--- config.mk ---
export PLATFORM = asap7
export DESIGN_NAME = uart_receive
export DESIGN_NICKNAME = d
export VERILOG_FILES = /design/src/rtl/uart_pkg.sv /design/src/rtl/uart_receive_sync2.sv /design/src/rtl/uart_receive.sv
export SDC_FILE = /design/constraint.sdc
export NUM_CORES = 1
export LEC_CHECK = 0
export CORE_UTILIZATION = 50
export CORNER = BC
export CTS_CLUSTER_DIAMETER = 50
export DETAILED_ROUTE_END_ITERATION = 8
export DONT_BUFFER_PORTS = 1
export PLACE_DENSITY = 0.72
export REMOVE_ABC_BUFFERS = 1
export SLEW_MARGIN = 10
export SYNTH_ARGS = -nofsm -noshare
export SYNTH_HDL_FRONTEND = slang
export SYNTH_SLANG_ARGS = --single-unit
--- constraint.sdc ---
# times in ps, capacitances in fF
create_clock -name i_clk -period 262 [get_ports i_clk]
set_clock_uncertainty 5 [all_clocks]
set_input_delay 13.1 -clock i_clk [delete_from_list [all_inputs] [get_ports i_clk]]
set_output_delay 13.1 -clock i_clk [all_outputs]
set_load 1 [all_outputs]
--- src/rtl/uart_pkg.sv ---
// Shared UART definitions: default link parameters, receiver FSM states and a
// width helper. uart_transmit uses the same defaults, so both ends of the link
// agree on the baud rate and the frame width.
package uart_pkg;

    // 50 MHz system clock, 115200 baud, 8N1
    localparam int unsigned UART_DATA_BITS    = 8;
    localparam int unsigned UART_CLKS_PER_BIT = 434;

    typedef enum logic [2:0] {
        ST_IDLE,
        ST_START,
        ST_DATA,
        ST_STOP,
        ST_WAIT_HIGH
    } uart_rx_state_e;

    // Bits needed to hold values 0..value-1, never less than one bit
    function automatic int unsigned clog2(input int unsigned value);
        int unsigned width;
        width = 0;
        for (int unsigned span = 1; span < value; span = span * 2) begin
            width = width + 1;
        end
        return (width == 0) ? 1 : width;
    endfunction

endpackage

--- src/rtl/uart_receive_sync2.sv ---
// Two-flop synchronizer for a single asynchronous input. The reset value is
// a parameter so that idle-high lines (UART RX) and idle-low lines (buttons,
// switches) both come out of reset in their inactive state.
module sync2 #(
    parameter logic RST_VAL = 1'b1
) (
    input  logic clk_i,
    input  logic rst_i,
    input  logic d_i,
    output logic q_o
);

    logic [1:0] sync_q;

    // Shift the raw input through two flops; bit 1 is the settled copy
    always_ff @(posedge clk_i) begin
        if (rst_i) begin
            sync_q <= {2{RST_VAL}};
        end else begin
            sync_q <= {sync_q[0], d_i};
        end
    end

    assign q_o = sync_q[1];

endmodule

--- src/rtl/uart_receive.sv ---
// UART receiver: LSB-first frames with one start and one stop bit, idle
// high. The line is synchronized, each start edge is re-checked half a bit
// later, and data and stop bits are then sampled at their bit centres. A good
// frame updates rx_data and pulses o_valid; a low stop bit pulses o_frame_err
// and waits for the line to go high before looking for another start edge.
module uart_receive
    import uart_pkg::*;
#(
    parameter int unsigned DATA_BITS    = UART_DATA_BITS,
    parameter int unsigned CLKS_PER_BIT = UART_CLKS_PER_BIT
) (
    input  logic                 i_clk,
    input  logic                 i_rst,
    input  logic                 rx,
    output logic [DATA_BITS-1:0] rx_data,
    output logic                 o_valid,
    output logic                 o_frame_err,
    output logic                 o_busy
);

    localparam int unsigned HALF  = (CLKS_PER_BIT - 1) / 2;
    localparam int unsigned CNT_W = clog2(CLKS_PER_BIT);
    localparam int unsigned IDX_W = clog2(DATA_BITS + 1);

    localparam logic [CNT_W-1:0] HALF_CNT = CNT_W'(HALF);
    localparam logic [CNT_W-1:0] LAST_CNT = CNT_W'(CLKS_PER_BIT - 1);
    localparam logic [IDX_W-1:0] LAST_IDX = IDX_W'(DATA_BITS - 1);

    logic rx_s;

    uart_rx_state_e         state_q, state_d;
    logic [CNT_W-1:0]       cnt_q, cnt_d;
    logic [IDX_W-1:0]       idx_q, idx_d;
    logic [DATA_BITS-1:0]   shift_q, shift_d;
    logic [DATA_BITS-1:0]   data_q, data_d;
    logic                   valid_q, valid_d;
    logic                   ferr_q, ferr_d;

    // Shift register extended by the incoming bit; dropping bit 0 gives the
    // LSB-first shift and stays legal when DATA_BITS is 1
    logic [DATA_BITS:0]     shift_ext;

    sync2 #(
        .RST_VAL(1'b1)
    ) u_rx_sync (
        .clk_i (i_clk),
        .rst_i (i_rst),
        .d_i   (rx),
        .q_o   (rx_s)
    );

    assign shift_ext = {rx_s, shift_q};

    // State and datapath registers
    always_ff @(posedge i_clk) begin
        if (i_rst) begin
            state_q <= ST_IDLE;
            cnt_q   <= '0;
            idx_q   <= '0;
            shift_q <= '0;
            data_q  <= '0;
            valid_q <= 1'b0;
            ferr_q  <= 1'b0;
        end else begin
            state_q <= state_d;
            cnt_q   <= cnt_d;
            idx_q   <= idx_d;
            shift_q <= shift_d;
            data_q  <= data_d;
            valid_q <= valid_d;
            ferr_q  <= ferr_d;
        end
    end

    // Frame sequencing: start qualification, bit-centre sampling, stop check
    always_comb begin
        state_d = state_q;
        cnt_d   = cnt_q;
        idx_d   = idx_q;
        shift_d = shift_q;
        data_d  = data_q;
        valid_d = 1'b0;
        ferr_d  = 1'b0;

        case (state_q)
            ST_IDLE: begin
                if (!rx_s) begin
                    state_d = ST_START;
                    cnt_d   = '0;
                end
            end

            ST_START: begin
                if (cnt_q == HALF_CNT) begin
                    cnt_d = '0;
                    if (!rx_s) begin
                        state_d = ST_DATA;
                        idx_d   = '0;
                    end else begin
                        // Line went back high before mid-bit: treat as noise
                        state_d = ST_IDLE;
                    end
                end else begin
                    cnt_d = cnt_q + 1'b1;
                end
            end

            ST_DATA: begin
                if (cnt_q == LAST_CNT) begin
                    cnt_d   = '0;
                    shift_d = shift_ext[DATA_BITS:1];
                    if (idx_q == LAST_IDX) begin
                        state_d = ST_STOP;
                        idx_d   = '0;
                    end else begin
                        idx_d = idx_q + 1'b1;
                    end
                end else begin
                    cnt_d = cnt_q + 1'b1;
                end
            end

            ST_STOP: begin
                if (cnt_q == LAST_CNT) begin
                    cnt_d = '0;
                    if (rx_s) begin
                        // Back to IDLE straight away so a start edge half a
                        // bit later is still caught
                        data_d  = shift_q;
                        valid_d = 1'b1;
                        state_d = ST_IDLE;
                    end else begin
                        ferr_d  = 1'b1;
                        state_d = ST_WAIT_HIGH;
                    end
                end else begin
                    cnt_d = cnt_q + 1'b1;
                end
            end

            ST_WAIT_HIGH: begin
                // A held-low line (break) must not be read as further frames
                if (rx_s) begin
                    state_d = ST_IDLE;
                end
            end

            default: begin
                state_d = ST_IDLE;
            end
        endcase
    end

    assign rx_data     = data_q;
    assign o_valid     = valid_q;
    assign o_frame_err = ferr_q;
    assign o_busy      = (state_q != ST_IDLE);

endmodule

--- asap7_excerpts/config.mk ---
# From asap7/config.mk (excerpt)
# A value set with ?= is a default, which the design's own settings replace.
export DONT_USE_CELLS          = *x1p*_ASAP7* *xp*_ASAP7*
export DONT_USE_CELLS          += SDF* ICG*
export PLACE_DENSITY ?= 0.60
export MIN_ROUTING_LAYER       ?= M2
export MIN_CLK_ROUTING_LAYER   ?= M4
export MAX_ROUTING_LAYER       ?= M7
--- asap7_excerpts/tech.lef ---
# From asap7/lef/asap7_tech_1x_201209.lef (excerpt)
LAYER M1
  TYPE ROUTING ;
  DIRECTION VERTICAL ;
  PITCH 0.036 ;
  WIDTH 0.018 ;
END M1
LAYER M2
  TYPE ROUTING ;
  DIRECTION HORIZONTAL ;
  WIDTH 0.018 ;
  PITCH 0.045 0.036 ;
END M2
LAYER M3
  TYPE ROUTING ;
  DIRECTION VERTICAL ;
  PITCH 0.036 ;
  WIDTH 0.018 ;
END M3
LAYER M4
  TYPE ROUTING ;
  DIRECTION HORIZONTAL ;
  PITCH 0.048 ;
  WIDTH 0.024 ;
END M4
LAYER M5
  TYPE ROUTING ;
  DIRECTION VERTICAL ;
  PITCH 0.048 ;
  WIDTH 0.024 ;
END M5
LAYER M6
  TYPE ROUTING ;
  DIRECTION HORIZONTAL ;
  PITCH 0.064 ;
  WIDTH 0.032 ;
END M6
LAYER M7
  TYPE ROUTING ;
  DIRECTION VERTICAL ;
  PITCH 0.064 ;
  WIDTH 0.032 ;
  TYPE ROUTING ;
  DIRECTION VERTICAL ;
END M7
# From asap7/lef/asap7sc7p5t_28_R_1x_220121a.lef (excerpt)
SITE asap7sc7p5t
  CLASS CORE ;
  SIZE 0.054 BY 0.270 ;
END asap7sc7p5t
--- asap7_excerpts/setRC.tcl ---
# From asap7/setRC.tcl (excerpt)
# kohm/um and fF/um, for estimates until the routed wires are extracted.
set_layer_rc -layer M2 -resistance 4.62311E-02 -capacitance 1.84542E-01
set_layer_rc -layer M3 -resistance 3.63251E-02 -capacitance 1.53955E-01
set_layer_rc -layer M4 -resistance 2.03083E-02 -capacitance 1.89434E-01
set_layer_rc -layer M5 -resistance 1.93005E-02 -capacitance 1.71593E-01
set_layer_rc -layer M6 -resistance 1.18619E-02 -capacitance 1.76146E-01
set_layer_rc -layer M7 -resistance 1.25311E-02 -capacitance 1.47030E-01
set_wire_rc -signal -resistance 3.23151E-02 -capacitance 1.73323E-01
set_wire_rc -clock -resistance 5.13971E-02 -capacitance 1.44549E-01
--- asap7_excerpts/cells.lib ---
/* Parts of the Liberty data used for synthesis and timing (excerpt, values as in the source). It
   holds, for a selection of cell families, the type with the most instances after synthesis of the
   first run. It also covers part of the worst setup path after layout of the first run. Some of
   that path's arcs have their delay table, with only the index points near the path's slews and
   loads. Of an arc's conditions, only those that set its delay on the path are kept. All files have
   the units and conditions of the first. Everything else is left out. */
/* asap7/lib/NLDM/asap7sc7p5t_AO_RVT_FF_nldm_211120.lib.gz */
library (asap7sc7p5t_AO_RVT_FF_nldm_211120) {
  delay_model : table_lookup;
  capacitive_load_unit (1,ff);
  leakage_power_unit : "1pW";
  time_unit : "1ps";
  voltage_unit : "1V";
  nom_temperature : 0;
  nom_voltage : 0.77;
  operating_conditions (PVT_0P77V_0C) {
    process : 1;
    temperature : 0;
    voltage : 0.77;
  }
  lu_table_template (delay_template_7x7_x1) {
    variable_1 : input_net_transition;
    variable_2 : total_output_net_capacitance;
  }
  cell (AO21x1_ASAP7_75t_R) {
    area : 0.08748;
    pin (Y) {
      direction : output;
      function : "(A1 * A2) + (B)";
      max_capacitance : 46.08;
      timing () {
        related_pin : "B";
        timing_sense : positive_unate;
        timing_type : combinational;
        when : "(!A1 * A2)";
        cell_fall (delay_template_7x7_x1) {
          index_1 ("20, 40");
          index_2 ("2.88, 5.76, 11.52");
          values ( \
            "24.1997, 31.1317, 44.5267", \
            "27.5874, 34.5734, 48.0512" \
          );
        }
      }
    }
    pin (A1) {
      direction : input;
      capacitance : 0.620008;
      rise_capacitance : 0.620008;
      fall_capacitance : 0.611597;
    }
    pin (A2) {
      direction : input;
      capacitance : 0.634173;
      rise_capacitance : 0.634173;
      fall_capacitance : 0.634001;
    }
    pin (B) {
      direction : input;
      capacitance : 0.634463;
      rise_capacitance : 0.626818;
      fall_capacitance : 0.634463;
    }
  }
}
/* asap7/lib/NLDM/asap7sc7p5t_INVBUF_RVT_FF_nldm_220122.lib.gz */
library (asap7sc7p5t_INVBUF_RVT_FF_nldm_211120) {
  lu_table_template (delay_template_7x7_x1) {
    variable_1 : input_net_transition;
    variable_2 : total_output_net_capacitance;
  }
  cell (BUFx3_ASAP7_75t_R) {
    area : 0.08748;
    pin (Y) {
      direction : output;
      function : "A";
      max_capacitance : 92.16;
      timing () {
        related_pin : "A";
        timing_sense : positive_unate;
        timing_type : combinational;
        cell_fall (delay_template_7x7_x1) {
          index_1 ("40, 80");
          index_2 ("1.44, 2.88, 5.76");
          values ( \
            "21.4569, 23.1935, 26.0286", \
            "27.9178, 29.7985, 32.795" \
          );
        }
      }
    }
    pin (A) {
      direction : input;
      capacitance : 0.693513;
      rise_capacitance : 0.693366;
      fall_capacitance : 0.693513;
    }
  }
  cell (INVx1_ASAP7_75t_R) {
    area : 0.04374;
    leakage_power () {
      value : 32.6162;
    }
    pin (Y) {
      direction : output;
      function : "!A";
      max_capacitance : 46.08;
      timing () {
        related_pin : "A";
        timing_sense : negative_unate;
        timing_type : combinational;
        cell_fall (delay_template_7x7_x1) {
          index_1 ("40, 80");
          index_2 ("1.44, 2.88, 5.76, 11.52");
          values ( \
            "13.0167, 18.6943, 27.2499, 40.9069", \
            "16.525, 24.021, 35.6269, 53.035" \
          );
        }
      }
    }
    pin (A) {
      direction : input;
      capacitance : 0.683716;
      rise_capacitance : 0.683678;
      fall_capacitance : 0.683716;
    }
  }
}
/* asap7/lib/NLDM/asap7sc7p5t_OA_RVT_FF_nldm_211120.lib.gz */
library (asap7sc7p5t_OA_RVT_FF_nldm_211120) {
  lu_table_template (delay_template_7x7_x1) {
    variable_1 : input_net_transition;
    variable_2 : total_output_net_capacitance;
  }
  cell (OA211x2_ASAP7_75t_R) {
    area : 0.11664;
    leakage_power () {
      value : 109.87;
    }
    pin (Y) {
      direction : output;
      function : "(A1 * B * C) + (A2 * B * C)";
      max_capacitance : 92.16;
      timing () {
        related_pin : "B";
        timing_sense : positive_unate;
        timing_type : combinational;
        when : "(A1 * !A2 * C)";
        cell_rise (delay_template_7x7_x1) {
          index_1 ("5, 10");
          index_2 ("1.44, 2.88");
          values ( \
            "19.9853, 22.859", \
            "21.0047, 23.8775" \
          );
        }
      }
    }
    pin (A1) {
      direction : input;
      capacitance : 0.541166;
      rise_capacitance : 0.536639;
      fall_capacitance : 0.541166;
    }
    pin (A2) {
      direction : input;
      capacitance : 0.570419;
      rise_capacitance : 0.570067;
      fall_capacitance : 0.570419;
    }
    pin (B) {
      direction : input;
      capacitance : 0.437017;
      rise_capacitance : 0.437017;
      fall_capacitance : 0.430291;
    }
    pin (C) {
      direction : input;
      capacitance : 0.447261;
      rise_capacitance : 0.447261;
      fall_capacitance : 0.439142;
    }
  }
}
/* asap7/lib/NLDM/asap7sc7p5t_SIMPLE_RVT_FF_nldm_211120.lib.gz */
library (asap7sc7p5t_SIMPLE_RVT_FF_nldm_250407) {
  lu_table_template (delay_template_7x7) {
    variable_1 : input_net_transition;
    variable_2 : total_output_net_capacitance;
  }
  cell (OR3x1_ASAP7_75t_R) {
    area : 0.08748;
    pin (Y) {
      direction : output;
      function : "(A) + (B) + (C)";
      max_capacitance : 46.08;
      timing () {
        related_pin : "B";
        timing_sense : positive_unate;
        timing_type : combinational;
        cell_fall (delay_template_7x7) {
          index_1 ("5, 10, 20");
          index_2 ("0.72, 1.44");
          values ( \
            "19.2169, 21.7814", \
            "20.2748, 22.8326", \
            "22.4748, 25.0305" \
          );
        }
      }
    }
    pin (A) {
      direction : input;
      capacitance : 0.653695;
      rise_capacitance : 0.653695;
      fall_capacitance : 0.652467;
    }
    pin (B) {
      direction : input;
      capacitance : 0.613187;
      rise_capacitance : 0.60146;
      fall_capacitance : 0.613187;
    }
    pin (C) {
      direction : input;
      capacitance : 0.646268;
      rise_capacitance : 0.633163;
      fall_capacitance : 0.646268;
    }
  }
  cell (XNOR2x2_ASAP7_75t_R) {
    area : 0.16038;
    pin (Y) {
      direction : output;
      function : "(A * B) + (!A * !B)";
      max_capacitance : 92.16;
      timing () {
        related_pin : "B";
        timing_sense : non_unate;
        timing_type : combinational;
        cell_rise (delay_template_7x7) {
          index_1 ("10, 20");
          index_2 ("1.44, 2.88");
          values ( \
            "21.748, 24.0141", \
            "24.3823, 26.647" \
          );
        }
      }
    }
    pin (A) {
      direction : input;
      capacitance : 1.08224;
      rise_capacitance : 1.07583;
      fall_capacitance : 1.08224;
    }
    pin (B) {
      direction : input;
      capacitance : 1.01434;
      rise_capacitance : 1.01434;
      fall_capacitance : 0.918217;
    }
  }
}
/* asap7/lib/NLDM/asap7sc7p5t_SEQ_RVT_FF_nldm_220123.lib */
library (asap7sc7p5t_SEQ_RVT_FF_nldm_220123) {
  lu_table_template (delay_template_7x7) {
    variable_1 : input_net_transition;
    variable_2 : total_output_net_capacitance;
  }
  cell (DFFHQNx1_ASAP7_75t_R) {
    area : 0.2916;
    leakage_power () {
      value : 150.698;
    }
    pin (QN) {
      direction : output;
      function : "IQN";
      max_capacitance : 46.08;
      timing () {
        related_pin : "CLK";
        timing_sense : non_unate;
        timing_type : rising_edge;
        cell_rise (delay_template_7x7) {
          index_1 ("20, 40, 80");
          index_2 ("1.44, 2.88, 5.76");
          values ( \
            "41.225, 46.6707, 55.7888", \
            "44.9369, 50.3807, 59.4977", \
            "49.7606, 55.2055, 64.3239" \
          );
        }
      }
    }
    pin (CLK) {
      direction : input;
      capacitance : 0.52201;
      rise_capacitance : 0.517449;
      fall_capacitance : 0.52201;
    }
    pin (D) {
      direction : input;
      capacitance : 0.62135;
      rise_capacitance : 0.62135;
      fall_capacitance : 0.619256;
    }
    ff (IQN,IQNN) {
      clocked_on : "CLK";
      next_state : "!D";
    }
  }
}
* Word-level counts from Yosys, hierarchy flattened
Index checks and enable logic that the tools add are counted.
Storage, ports and cells: flip-flop bits (word level) 36
Cells by class: add/subtract/negate cells 2, reduce and logical (&&, ||, !) cells 11, multiplexer cells 20, equality and inequality tests 14, bitwise gates (word level) 2
Operator list (number):
- $mux 9 | 3
- $pmux 9 s3 | 1
- $mux 3 | 7
- $mux 4 | 4
- $pmux 3 s5 | 1
- $ne 2x2->1 const B | 6
- $add 9x1->9 const B | 1
- $eq 9x8->1 const B | 1
- $eq 9x9->1 const B | 1
- $pmux 4 s2 | 1
- $eq 3x2->1 const B | 2
- $reduce_and 6->1 | 1
- $reduce_bool 3->1 | 2
- $add 4x1->4 const B | 1
- $eq 4x3->1 const B | 1
- $reduce_and 2->1 | 2
- $reduce_and 4->1 | 1
- $eq 3x1->1 const B | 1
- $eq 3x3->1 const B | 1
- $logic_not 3->1 | 1
- $reduce_and 3->1 | 1
- $reduce_or 3->1 | 1
- $mux 1 | 2
- $mux 2 | 1
- other kinds (4) | 5

* Logic depth before layout (Yosys ltp)
Gate-level depths: netlist of the first run.
word-level depth 4, mapped depth 8

* Cells and area by module
Synthesis of the first run repeated with hierarchy kept, for this count alone.
Second synthesis, totals: cell total of the unflattened synthesis 191, area total of the unflattened synthesis 24.801 um^2
By module, submodules not included:
- uart_receive | instances 1, area an instance 23.955 um^2, cells each 185
- sync2 | instances 1, area an instance 0.846 um^2, cells each 6

* Least setup slack after synthesis of the first run
No wires, ideal clock.
path type register to register, start point register state_q[2], end point register cnt_q[7], cell stages (with the launch flop) 7, path slack 64.2 ps, period minus slack after synthesis 197.8 ps, arrival 177.6 ps, library setup time 15.2 ps, path buffers 1, path through DFFHQNx1 -> INVx1 -> AO21x1 -> BUFx3 -> OR5x1 -> XOR2x2 -> OA211x2
Between the ends: cells in the longest elaborated chain, start to end 4
Ends and longest elaborated chain:
- from (decl) | RTL line uart_receive.sv:31 | uart_rx_state_e state_q, state_d;
- from (signal assigned) | RTL line uart_receive.sv:65 | state_q <= state_d;
- $eq 3x2->1 | RTL line uart_receive.sv:85 | case (state_q)
- $reduce_or 2->1 (no line)
- $reduce_bool 3->1 (no line)
- $reduce_and 2->1 (no line)
- to (signal assigned) | RTL line uart_receive.sv:66 | cnt_q <= cnt_d;
- to (decl) | RTL line uart_receive.sv:32 | logic [CNT_W-1:0] cnt_q, cnt_d;
Several ways; a longest one is shown, not always the timed one. A chain may end at the register's enable or synchronous reset.

* Final worst setup path of the first run
start point register state_q[2], end point register cnt_q[5]
Same word-level chain as after synthesis.

* The excerpt's cells in the synthesized netlist of the first run
Cells by type:
- DFFHQNx1 | number 36, total area 10.498 um^2
- INVx1 | number 32, total area 1.400 um^2
- OA211x2 | number 27, total area 3.149 um^2
- OR3x1 | number 10, total area 0.875 um^2
- AO21x1 | number 7, total area 0.612 um^2
- XNOR2x2 | number 4, total area 0.642 um^2
- BUFx3 | number 1, total area 0.087 um^2
- types not in the excerpt (22) | number 85, total area 9.360 um^2
- all cells | number 202, total area 26.623 um^2

* Cell delays on the worst setup path of the routed design of the first run
Extracted parasitics: loads include the wires, and delays are computed at the effective capacitance, not at the whole load.
Launch: path type register to register, clock arrival at the launching flip-flop 38.8 ps
Arc by arc:
- DFFHQNx1 | arc CLK to QN, edge in and out rise to rise, input wire delay 0.0 ps, input transition 26.7 ps, load 5.33 fF, arc delay 55.5 ps
- INVx1 | arc A to Y, edge in and out rise to fall, input wire delay 0.2 ps, input transition 40.7 ps, load 3.21 fF, arc delay 19.7 ps
- AO21x1 | arc B to Y, edge in and out fall to fall, input wire delay 0.2 ps, input transition 25.3 ps, load 10.29 fF, arc delay 41.2 ps
- BUFx3 | arc A to Y, edge in and out fall to fall, input wire delay 1.9 ps, input transition 57.6 ps, load 4.48 fF, arc delay 27.5 ps
- OR3x1 | arc B to Y, edge in and out fall to fall, input wire delay 0.2 ps, input transition 12.9 ps, load 1.14 fF, arc delay 22.4 ps
- XNOR2x2 | arc B to Y, edge in and out fall to rise, input wire delay 0.1 ps, input transition 10.7 ps, load 0.71 fF, arc delay 20.8 ps
- OA211x2 | arc B to Y, edge in and out rise to rise, input wire delay 0.1 ps, input transition 6.8 ps, load 0.90 fF, arc delay 19.3 ps
End of the path: arrival 247.9 ps, data required time 288.0 ps, path slack 40.1 ps

==> qor.txt, run 1 <==
Post-CTS Resized -> 0
CTS Sinks -> 36
wl on M2 -> 162 um
Avg Inst Size Synth -> 0.132 sq um
setup ws final -> 40.1 ps
Crit path required time -> 288 ps
cell with the most instances after synthesis -> DFFHQNx1
Seq/Total Area, Yosys -> 0.394
Unique masters post-synth -> 29
die height -> 9.30 um
Setup Viol. Count Final -> 0
H-tree levels -> 2
max-slew violation count -> 0
M3 wire len -> 192 um
worst slack, placed -> 42.3 ps
CP Max Fanout -> 13
max-cap violation count -> 0
Arrival @ worst endpoint -> 248 ps
Pwr per Cell Area -> 19,600 nW/um^2
CTS tree -> built
Synth top area share -> 0.394
nets -> 209
Site Rows -> 26
M4 routed WL -> 30 um
Worst-Skew Late Latency -> 39 ps
TritonCTS buffer count -> 5
# fillers -> 259
element type at the critical path end -> flop
CP peak stage delay -> 56 ps
vias in the first global route -> 1,624
Initial Util -> 0.524
antenna-violating nets left -> 0
yosys warns -> 1
Port Buf Inserts -> 0
Synth async-reset ratio -> 0
post-CTS setup repair buffer count -> 0
Worst Hold Launch -> i_rst
Die Footprint -> 86.4 sq um
Post-route DRC -> 0
Worst Setup Path Type -> reg -> reg
GRT overflow -> 0
Root Buffer -> BUFx2
layout cell share with drive strength beyond 1 -> 0.338
global-route wire length before repair -> 699 um
Max Buffers Root-to-Sink -> 2
Slew Limit Headroom -> 0.602
Lkg Pwr -> 18.2 nW
largest net degree at the start of global routing -> 32
crit path launch -> state_q[2]
Cells after Synth -> 202
FF+latch count, synth -> 36
gr usage total -> 0.0613
wire length per cell -> 1.53 um
# IOs -> 14
DRT iter0 DRCs -> 70
VDD IR max -> 4.27 mV
unrepaired setup endpoints after global routing -> false
worst slew pin tran -> 127 ps
post-synthesis cell type with the largest combined area -> DFFHQNx1
Max Clk Rate -> 4510 MHz
status -> completed
crit share post-route -> 0.847
Tmin final -> 222 ps
Vias per Instance -> 6.55
slowest stage cell, crit path -> DFFHQNx1
setup TNS -> 0 ps
ANT cells -> 0
R2R setup slack -> 40 ps
placer congestion estimate -> 0.509
synthesis-to-layout area growth -> 6.46%
Via Count -> 1,697
core region area -> 50.8 sq um
Clock Pin Slew Worst Setup and Hold Paths -> 27 ps
dpl hpwl -> 281 um
Worst Path Buf+Inv -> 2
worst hold path type -> in -> reg
Post-synth top flop -> DFFHQNx1
Post-synth top cells -> 36 x DFFHQNx1, 32 x INVx1, 27 x OA211x2, 22 x NAND2x1, 10 x OR3x1
cells along the critical path -> INVx1 > AO21x1 > BUFx3 > OR3x1 > XNOR2x2 > OA211x2
chip width -> 9.30 um
Hold Fails Final Rpt -> 0
synth top area cells -> DFFHQNx1 39%, OA211x2 12%, NAND2x1 7.2%, INVx1 5.3%, OR3x1 3.3%
Cell Area, Synth -> 26.6 sq um
crit-path leading delay family -> compound AO/OA/AOI/OAI gates
RR Startpoint -> state_q[2]
startpoint types -> flop
final wirelength -> 397 um
DRT Pass-1 Iters -> 2
[registers in the layout, summed over array words and instances, names as in the netlist]
register and count:
idx_q 4, o_valid 1, cnt_q 9, o_frame_err 1, u_rx_sync.sync_q 2, rx_data 8, state_q 3, shift_q 8
[report_power, final]
group,internal [W],leakage (nW),total (W),switching [W]
logic,0.0000687,11.4,0.000148,0.0000796
clock network,0.000104,0.951,0.000180,0.0000755
registers,0.000219,5.87,0.000226,0.00000756
[worst register-to-register path, delay by kind of cell, from the launching register on]
| kind | cells | stage delay [ps] |
|---|---|---|
| XOR/XNOR | 1 | 21 |
| flip-flops | 1 | 56 |
| AO/OA/AOI/OAI | 2 | 61 |
| AND/OR/NAND/NOR | 1 | 23 |
| buffers and inverters | 2 | 49 |
[logic make-up after synthesis]
group / share of synthesized area
AO/OA/AOI/OAI: 0.222
buffers and inverters: 0.122
flip-flops: 0.394
XOR/XNOR: 0.0422
AND/OR/NAND/NOR: 0.219
[timing repair]
action / CTS / global route
hold endpoints to repair: 6 / 0
endpoints found under the setup margin: 0 / 0
hold buffers: 7 / 0
[area by class of cell]
class                           count  area (sq um)  area share
Sequential cell                    36          10.5       0.370
Tap cell                           52          1.52      0.0535
Timing Repair Buffer               12         0.948      0.0334
Clock buffer                        7          1.04      0.0365
Clock inverter                      1        0.0729     0.00257
Multi-Input combinational cell    119          12.9       0.454
Inverter                           32          1.40      0.0494
[layer usage]
metal	up-vias	share of wire	GRT usage
M1	691	-	-
M2	907	0.41	0.138
M3	86	0.48	0.121
M4	13	0.076	0.0220
M5	0	0.028	0.0171
M6	0	0	0
M7	-	0	0
[worst paths after layout]
path,end,cells past startpoint
setup reg to reg,cnt_q[5],6
hold reg to reg,u_rx_sync.sync_q[1],1
setup / recovery,cnt_q[5],6
hold / removal,idx_q[2],4
[cells in the final DEF (no fill, tap or decap), types with 2 or more instances in the layout]
cell / Yosys / layout
DFFHQNx1: 36 / 36
INVx1: 32 / 32
OA211x2: 27 / 27
NAND2x1: 22 / 22
BUFx2: 7 / 12
OR3x1: 10 / 10
AND2x2: 7 / 7
AO21x1: 7 / 7
AOI21x1: 5 / 5
BUFx3: 1 / 5
AND3x1: 4 / 4
NOR2x1: 4 / 4
XNOR2x2: 4 / 4
OAI21x1: 4 / 4
XOR2x2: 3 / 3
AOI211x1: 3 / 3
OR2x2: 3 / 3
AND4x1: 2 / 2
AND5x1: 2 / 2
OR4x1: 2 / 2
AO32x1: 2 / 2
OA21x2: 2 / 2
OR5x1: 2 / 2
[stage by stage]
| stage | std cells | util | total power [W] | hold slack [ps] | instance area, sq um |
|---|---|---|---|---|---|
| 6_report | 259 | 0.558 | 0.000555 | 2.16 | 28.3 |
| 5_1_grt | 259 | 0.558 | 0.000571 | 0.407 | 28.3 |
| 4_1_cts | 259 | 0.558 | 0.000556 | 2.15 | 28.3 |
| 3_5_place_dp | 244 | 0.526 | 0.000379 | 3.66 | 26.7 |
| 3_3_place_gp | 244 | 0.526 | 0.000377 | 3.54 | 26.7 |
| 2_1_floorplan | 187 | - | 0.000355 | 2.83 | 24.8 |
Note: power is estimated with default switching activity, not from simulation.
==> run 2, diff against run 1 <==
--- a/config.mk
+++ b/config.mk
@@ -10,7 +10,7 @@
 export CTS_CLUSTER_DIAMETER = 50
 export DETAILED_ROUTE_END_ITERATION = 8
 export DONT_BUFFER_PORTS = 1
-export PLACE_DENSITY = 0.72
+export PLACE_DENSITY = 0.74
 export REMOVE_ABC_BUFFERS = 1
 export SLEW_MARGIN = 10
 export SYNTH_ARGS = -nofsm -noshare
==> constraint.sdc (replaced) <==
# times in ps, capacitances in fF
create_clock -name i_clk -period 190 [get_ports i_clk]
set_clock_uncertainty 5 [all_clocks]
set_input_delay 9.5 -clock i_clk [delete_from_list [all_inputs] [get_ports i_clk]]
set_output_delay 9.5 -clock i_clk [all_outputs]
set_load 1 [all_outputs]
==> run 2 against run 1 <==
Routed wire length up 5.0%. Worst hold slack worse by 1.0 ps. Setup slack worse by 36 ps. Non-clock buffer count up 21. Sequential share of layout area down 2.1 points. Via count up 6.8%. Critical path type unchanged. Critical endpoint is now state_q[1].
==> qor.txt, run 2 (synthesized netlist as in run 1, its figures left out) <==
die height -> 9.30 um (unchanged)
gr usage total -> 0.0611 (-0.000243)
vias in the first global route -> 1,626 (+0.12%)
Post-route DRC -> 0 (unchanged)
ANT cells -> 0 (unchanged)
Worst Setup Path Type -> reg -> reg
Port Buf Inserts -> 0 (unchanged)
area of the multi-input gates -> 12.9 sq um (+0.11%)
Die Footprint -> 86.4 sq um (unchanged)
CP Max Fanout -> 5 (-8)
VDD IR max -> 4.52 mV (+5.9%)
startpoint types -> flop
clock share of power -> 0.218 (-0.106)
Crit path required time -> 224 ps (-64 ps)
Worst-Skew Late Latency -> 38 ps (-2 ps)
CTS tree -> built
worst slew pin tran -> 43.2 ps (-84.3 ps)
Most flops, register -> cnt_q
Tmin final -> 186 ps (-35.6 ps)
commonest non-fill, non-tap cell in the layout -> DFFHQNx1
Clock Pin Slew Worst Setup and Hold Paths -> 23 ps (-4 ps)
most frequent cells in the layout -> 36 x DFFHQNx1, 32 x INVx1, 27 x OA211x2
Finished Cell Area -> 30.0 sq um (+5.9%)
Vias per Instance -> 6.47 (-1.2%)
worst-case hold slack -> 1.15 ps (-1.00 ps)
Hold EP -> idx_q[2]
combinational power share -> 0.338 (+0.071)
R2R setup slack -> 4 ps (-36 ps)
DRT Pass-1 Iters -> 2 (unchanged)
Setup Viol. Count Final -> 0 (unchanged)
Initial Util -> 0.524 (unchanged)
element type at the critical path end -> flop
CTS Sinks -> 36 (unchanged)
RR Startpoint -> state_q[0]
Lkg Pwr -> 20.6 nW (+13%)
r2r worst-path depth -> 6 (unchanged)
synthesis-to-layout area growth -> 12.7%
worst hold path type -> in -> reg
Cells on Worst Hold Path -> 4 (unchanged)
Final Power -> 0.000701 W (+26%)
antenna-violating nets left -> 0 (unchanged)
Site Rows -> 26 (unchanged)
Hold Fails Final Rpt -> 0 (unchanged)
Slew Limit Headroom -> 0.865 (+0.263)
Switch Pwr -> 0.000218 W (+34%)
# IOs -> 14 (unchanged)
Max Buffers Root-to-Sink -> 2 (unchanged)
H-tree levels -> 2 (unchanged)
RR Endpoint -> state_q[1]
placer congestion estimate -> 0.522 (+2.6%)
nets -> 230 (+10%)
final wirelength -> 417 um (+5.0%)
Cell Area, Placed -> 28.6 sq um (+7.1%)
Arrival @ worst endpoint -> 221 ps (-27 ps)
chip width -> 9.30 um (unchanged)
# fillers -> 247 (-4.6%)
max-cap violation count -> 0 (unchanged)
global-route wire length before repair -> 690 um (-1.3%)
Internal Pwr Total -> 0.000482 W (+23%)
sw frac -> 0.312 (+0.0185)
Root Buffer -> BUFx2
largest net degree at the start of global routing -> 28 (-13%)
setup ws final -> 3.71 ps (-36.4 ps)
dpl hpwl -> 305 um (+8.7%)
crit share post-route -> 0.980 (+0.134)
layout cell share with drive strength beyond 1 -> 0.404 (+0.0653)
wire length per cell -> 1.49 um (-2.8%)
worst slack, placed -> -1.33 ps (-43.6 ps)
max-slew violation count -> 0 (unchanged)
Pwr per Cell Area -> 23,300 nW/um^2 (+19%)
DRT iter0 DRCs -> 38 (-46%)
status -> completed
TritonCTS buffer count -> 5 (unchanged)
GRT overflow -> 0 (unchanged)
Via Count -> 1,812 (+6.8%)
Max Clk Rate -> 5370 MHz (+19%)
core region area -> 50.8 sq um (unchanged)
max reg flops -> 9 (unchanged)
Worst Hold Launch -> i_rst
Reg power frac -> 0.444 (+0.036)
Sequential Area -> 10.5 sq um (unchanged)
==> run 2: critical path, cell delays in order, from the launching register on <==
cell,delay [ps]
DFFHQNx1,43
BUFx3,20
AND2x2,18
AO33x2,28
AO21x1,25
OR3x1,26
OA211x2,23
==> run 2: timing repair <==
item	4_1_cts	5_1_grt
endpoints found under the hold margin	10	0
setup endpoints to repair	0	7
setup buffers	0	2
hold buffers	7	0
gates resized for setup	0	2
==> run 2: through the flow <==
stage                      util  TNS [ps]  std cells
final                     0.591         0        280
after detailed placement  0.563     -1.33        263
after global routing      0.591    -0.770        280
after CTS                 0.586         0        278
after global placement    0.563         0        263
after floorplan               -      -530        187
==> run 2: layout make-up <==
type	instances	share of cell area
inverter	32	0.0466
clock buffer	8	0.0209
multi-input combinational	119	0.430
tap	52	0.0505
sequential	36	0.350
timing repair buffer	33	0.103
==> run 2: metal layers <==
layer | vias to the layer above | GRT usage | wire length [um]
M1 | 733 | - | -
M2 | 987 | 0.128 | 159
M3 | 79 | 0.125 | 214
M4 | 13 | 0.0272 | 33
M5 | 0 | 0.0166 | 9
M6 | 0 | 0 | 0
M7 | - | 0 | 0
==> run 2: power by group through the flow <==
stage	clock network [W]	registers [W]	logic, W
floorplan	0	0.000339	0.000151
global placement	0	0.000322	0.000223
detailed placement	0	0.000322	0.000228
CTS	0.000155	0.000310	0.000232
global route	0.000161	0.000312	0.000245
finish	0.000153	0.000311	0.000237
==> run 2: how the worst max path moves through the flow <==
stage                     startpoint    endpoint  slack (ps)
after global routing        cnt_q[3]  state_q[1]        -0.6
after CTS                 state_q[2]    cnt_q[2]           4
after global placement    state_q[1]  state_q[1]           3
final                     state_q[0]  state_q[1]           4
after detailed placement  state_q[1]  state_q[1]          -1
after floorplan           state_q[1]    cnt_q[7]         -33
==> run 3, diff against run 2 <==
--- a/constraint.sdc
+++ b/constraint.sdc
@@ -3,4 +3,4 @@
 set_clock_uncertainty 5 [all_clocks]
 set_input_delay 9.5 -clock i_clk [delete_from_list [all_inputs] [get_ports i_clk]]
 set_output_delay 9.5 -clock i_clk [all_outputs]
-set_load 1 [all_outputs]
+set_load 10 [all_outputs]
==> run 3 against run 2 <==
Sequential power is essentially flat. Cell area grew 3.2%. Worst hold slack gained 0.51 ps. Critical path depth is the same. Sequential share of layout area shrank 1.1 points. Setup slack lost 1.2 ps. Global-route usage grew 0.065 points. Die area is the same. Clock power grew 16%. Count of clock-buffer cells in the layout shrank 1. First-iteration DRC count shrank 21%.
==> qor.txt, run 3 (synthesized netlist as in run 1, its figures left out) <==
vias in the first global route -> 1,724 (+6.0%)
CP Max Fanout -> 5 (unchanged)
Setup Viol. Count Final -> 0 (unchanged)
wl on M2 -> 166 um (+4.4%)
element type at the critical path end -> flop
global-route wire length before repair -> 706 um (+2.3%)
max-cap violation count -> 0 (unchanged)
CTS Sinks -> 36 (unchanged)
GRT overflow -> 0 (unchanged)
CP peak stage delay -> 44 ps (about the same)
final wirelength -> 435 um (+4.3%)
Worst Setup Path Type -> reg -> reg
M4 routed WL -> 28 um (-15%)
Post-route DRC -> 0 (unchanged)
Site Rows -> 26 (unchanged)
synthesis-to-layout area growth -> 16.3%
Initial Util -> 0.524 (unchanged)
Clock Pin Slew Worst Setup and Hold Paths -> 25 ps (+2 ps)
Vias per Instance -> 6.21 (-4.0%)
CTS tree -> built
layout cell share with drive strength beyond 1 -> 0.430 (+0.0269)
Arrival @ worst endpoint -> 220 ps (about the same)
Most flops, register -> cnt_q
unrepaired setup endpoints after global routing -> true
slowest stage cell, crit path -> DFFHQNx1
die height -> 9.30 um (unchanged)
crit share post-route -> 0.987 (+0.00642)
antenna-violating nets left -> 0 (unchanged)
placer congestion estimate -> 0.553 (+5.8%)
status -> completed
Hold Fails Final Rpt -> 0 (unchanged)
Die Footprint -> 86.4 sq um (unchanged)
H-tree levels -> 2 (unchanged)
Slew Limit Headroom -> 0.777 (-0.0876)
DRT Pass-1 Iters -> 3 (+1)
DP Cell Count -> 271 (+3.0%)
Worst-Skew Late Latency -> 38 ps (about the same)
# fillers -> 259 (+4.9%)
VDD IR max -> 5.24 mV (+16%)
ANT cells -> 0 (unchanged)
worst slew pin tran -> 71.3 ps (+28.0 ps)
Max Clk Rate -> 5330 MHz (-0.65%)
gr usage total -> 0.0617 (+0.000647)
cells along the critical path -> BUFx3 > AND2x2 > AO33x2 > AO21x2 > OR3x1 > OA211x2
dpl hpwl -> 319 um (+4.5%)
wire length per cell -> 1.51 um (+1.1%)
commonest non-fill, non-tap cell in the layout -> DFFHQNx1
setup TNS -> 0 ps (unchanged)
Lkg Pwr -> 21.6 nW (+4.9%)
max-slew violation count -> 0 (unchanged)
DRT iter0 DRCs -> 30 (-21%)
# IOs -> 14 (unchanged)
most frequent cells in the layout -> 36 x DFFHQNx1, 32 x INVx1, 28 x BUFx3
TritonCTS buffer count -> 5 (unchanged)
R2R setup slack -> 2 ps (about the same)
Port Buf Inserts -> 0 (unchanged)
Tmin final -> 188 ps (+1.22 ps)
nets -> 239 (+3.9%)
largest net degree at the start of global routing -> 29 (+3.6%)
max reg flops -> 9 (unchanged)
Root Buffer -> BUFx2
Via Count -> 1,796 (-0.88%)
startpoint types -> flop
fin cells -> 289 (+3.2%)
Crit path required time -> 222 ps (-2 ps)
Max Buffers Root-to-Sink -> 2 (unchanged)
Pwr per Cell Area -> 24,500 nW/um^2 (+5.0%)
chip width -> 9.30 um (unchanged)
worst hold path type -> in -> reg
M3 wire len -> 228 um (+6.5%)
core region area -> 50.8 sq um (unchanged)
run 3: cell count changes in the layout (fill, tap and decap cells not counted):
cell and delta:
INVx3 +1, BUFx12 +1, BUFx3 +7, BUFx4f -1, AND3x2 +1, BUFx6f +1, AND3x1 -1
run 3: timing repair:
item,4_1_cts,5_1_grt
resized for setup,0,5
endpoints found under the setup margin,0,7
hold buffers,8,0
setup buffers,0,1
hold endpoints to repair,10,0
run 3: through the flow:
step	cell area [sq um]	total power (W)	hold WS (ps)	utilization	setup WS (ps)
3_5_place_dp	29.4	0.000579	0.556	0.578	-0.519
5_1_grt	31.0	0.000776	0.325	0.610	-1.06
3_3_place_gp	29.4	0.000574	0.756	0.578	4.15
4_1_cts	30.7	0.000753	1.06	0.604	2.56
6_report	31.0	0.000759	1.66	0.610	2.49
2_1_floorplan	24.8	0.000504	-0.766	-	-33.0
run 3: metal layers:
metal	share of wire	up-vias	track usage
M3	0.52	77	0.132
M6	0	0	0
M7	0	-	0
M1	-	751	-
M4	0.064	12	0.0211
M2	0.38	956	0.127
M5	0.025	0	0.0166
run 3: power by group:
| group | internal, W | switching (W) | leakage, nW |
|---|---|---|---|
| clock | 0.0000805 | 0.0000969 | 0.538 |
| sequential | 0.000302 | 0.00000996 | 5.87 |
| combinational | 0.000133 | 0.000137 | 15.2 |
| total | 0.000516 | 0.000244 | 21.6 |
run 3: worst max-delay path: cells and delay by family, from the launching register on:
family                 cells  cell delay, ps
buffers and inverters      1              20
AND/OR/NAND/NOR            2              43
AO/OA/AOI/OAI              3              74
flip-flops                 1              44
run 3: path summary, 6_finish.rpt:
| path | startpoint | to | cells past startpoint |
|---|---|---|---|
| setup / recovery | state_q[0] | state_q[1] | 6 |
| setup reg to reg | state_q[0] | state_q[1] | 6 |
| hold reg to reg | u_rx_sync.sync_q[0] | u_rx_sync.sync_q[1] | 1 |
| hold / removal | rx | u_rx_sync.sync_q[0] | 4 |
run 3: cell type report:
type	instances	area [sq um]	area share
well taps	52	1.52	0.0490
clock inverters	1	0.0729	0.00235
flip-flops and latches	36	10.5	0.339
multi-input cells	119	12.9	0.417
clock buffers	7	0.671	0.0217
inverters	32	1.40	0.0452
repair buffers	42	3.91	0.126
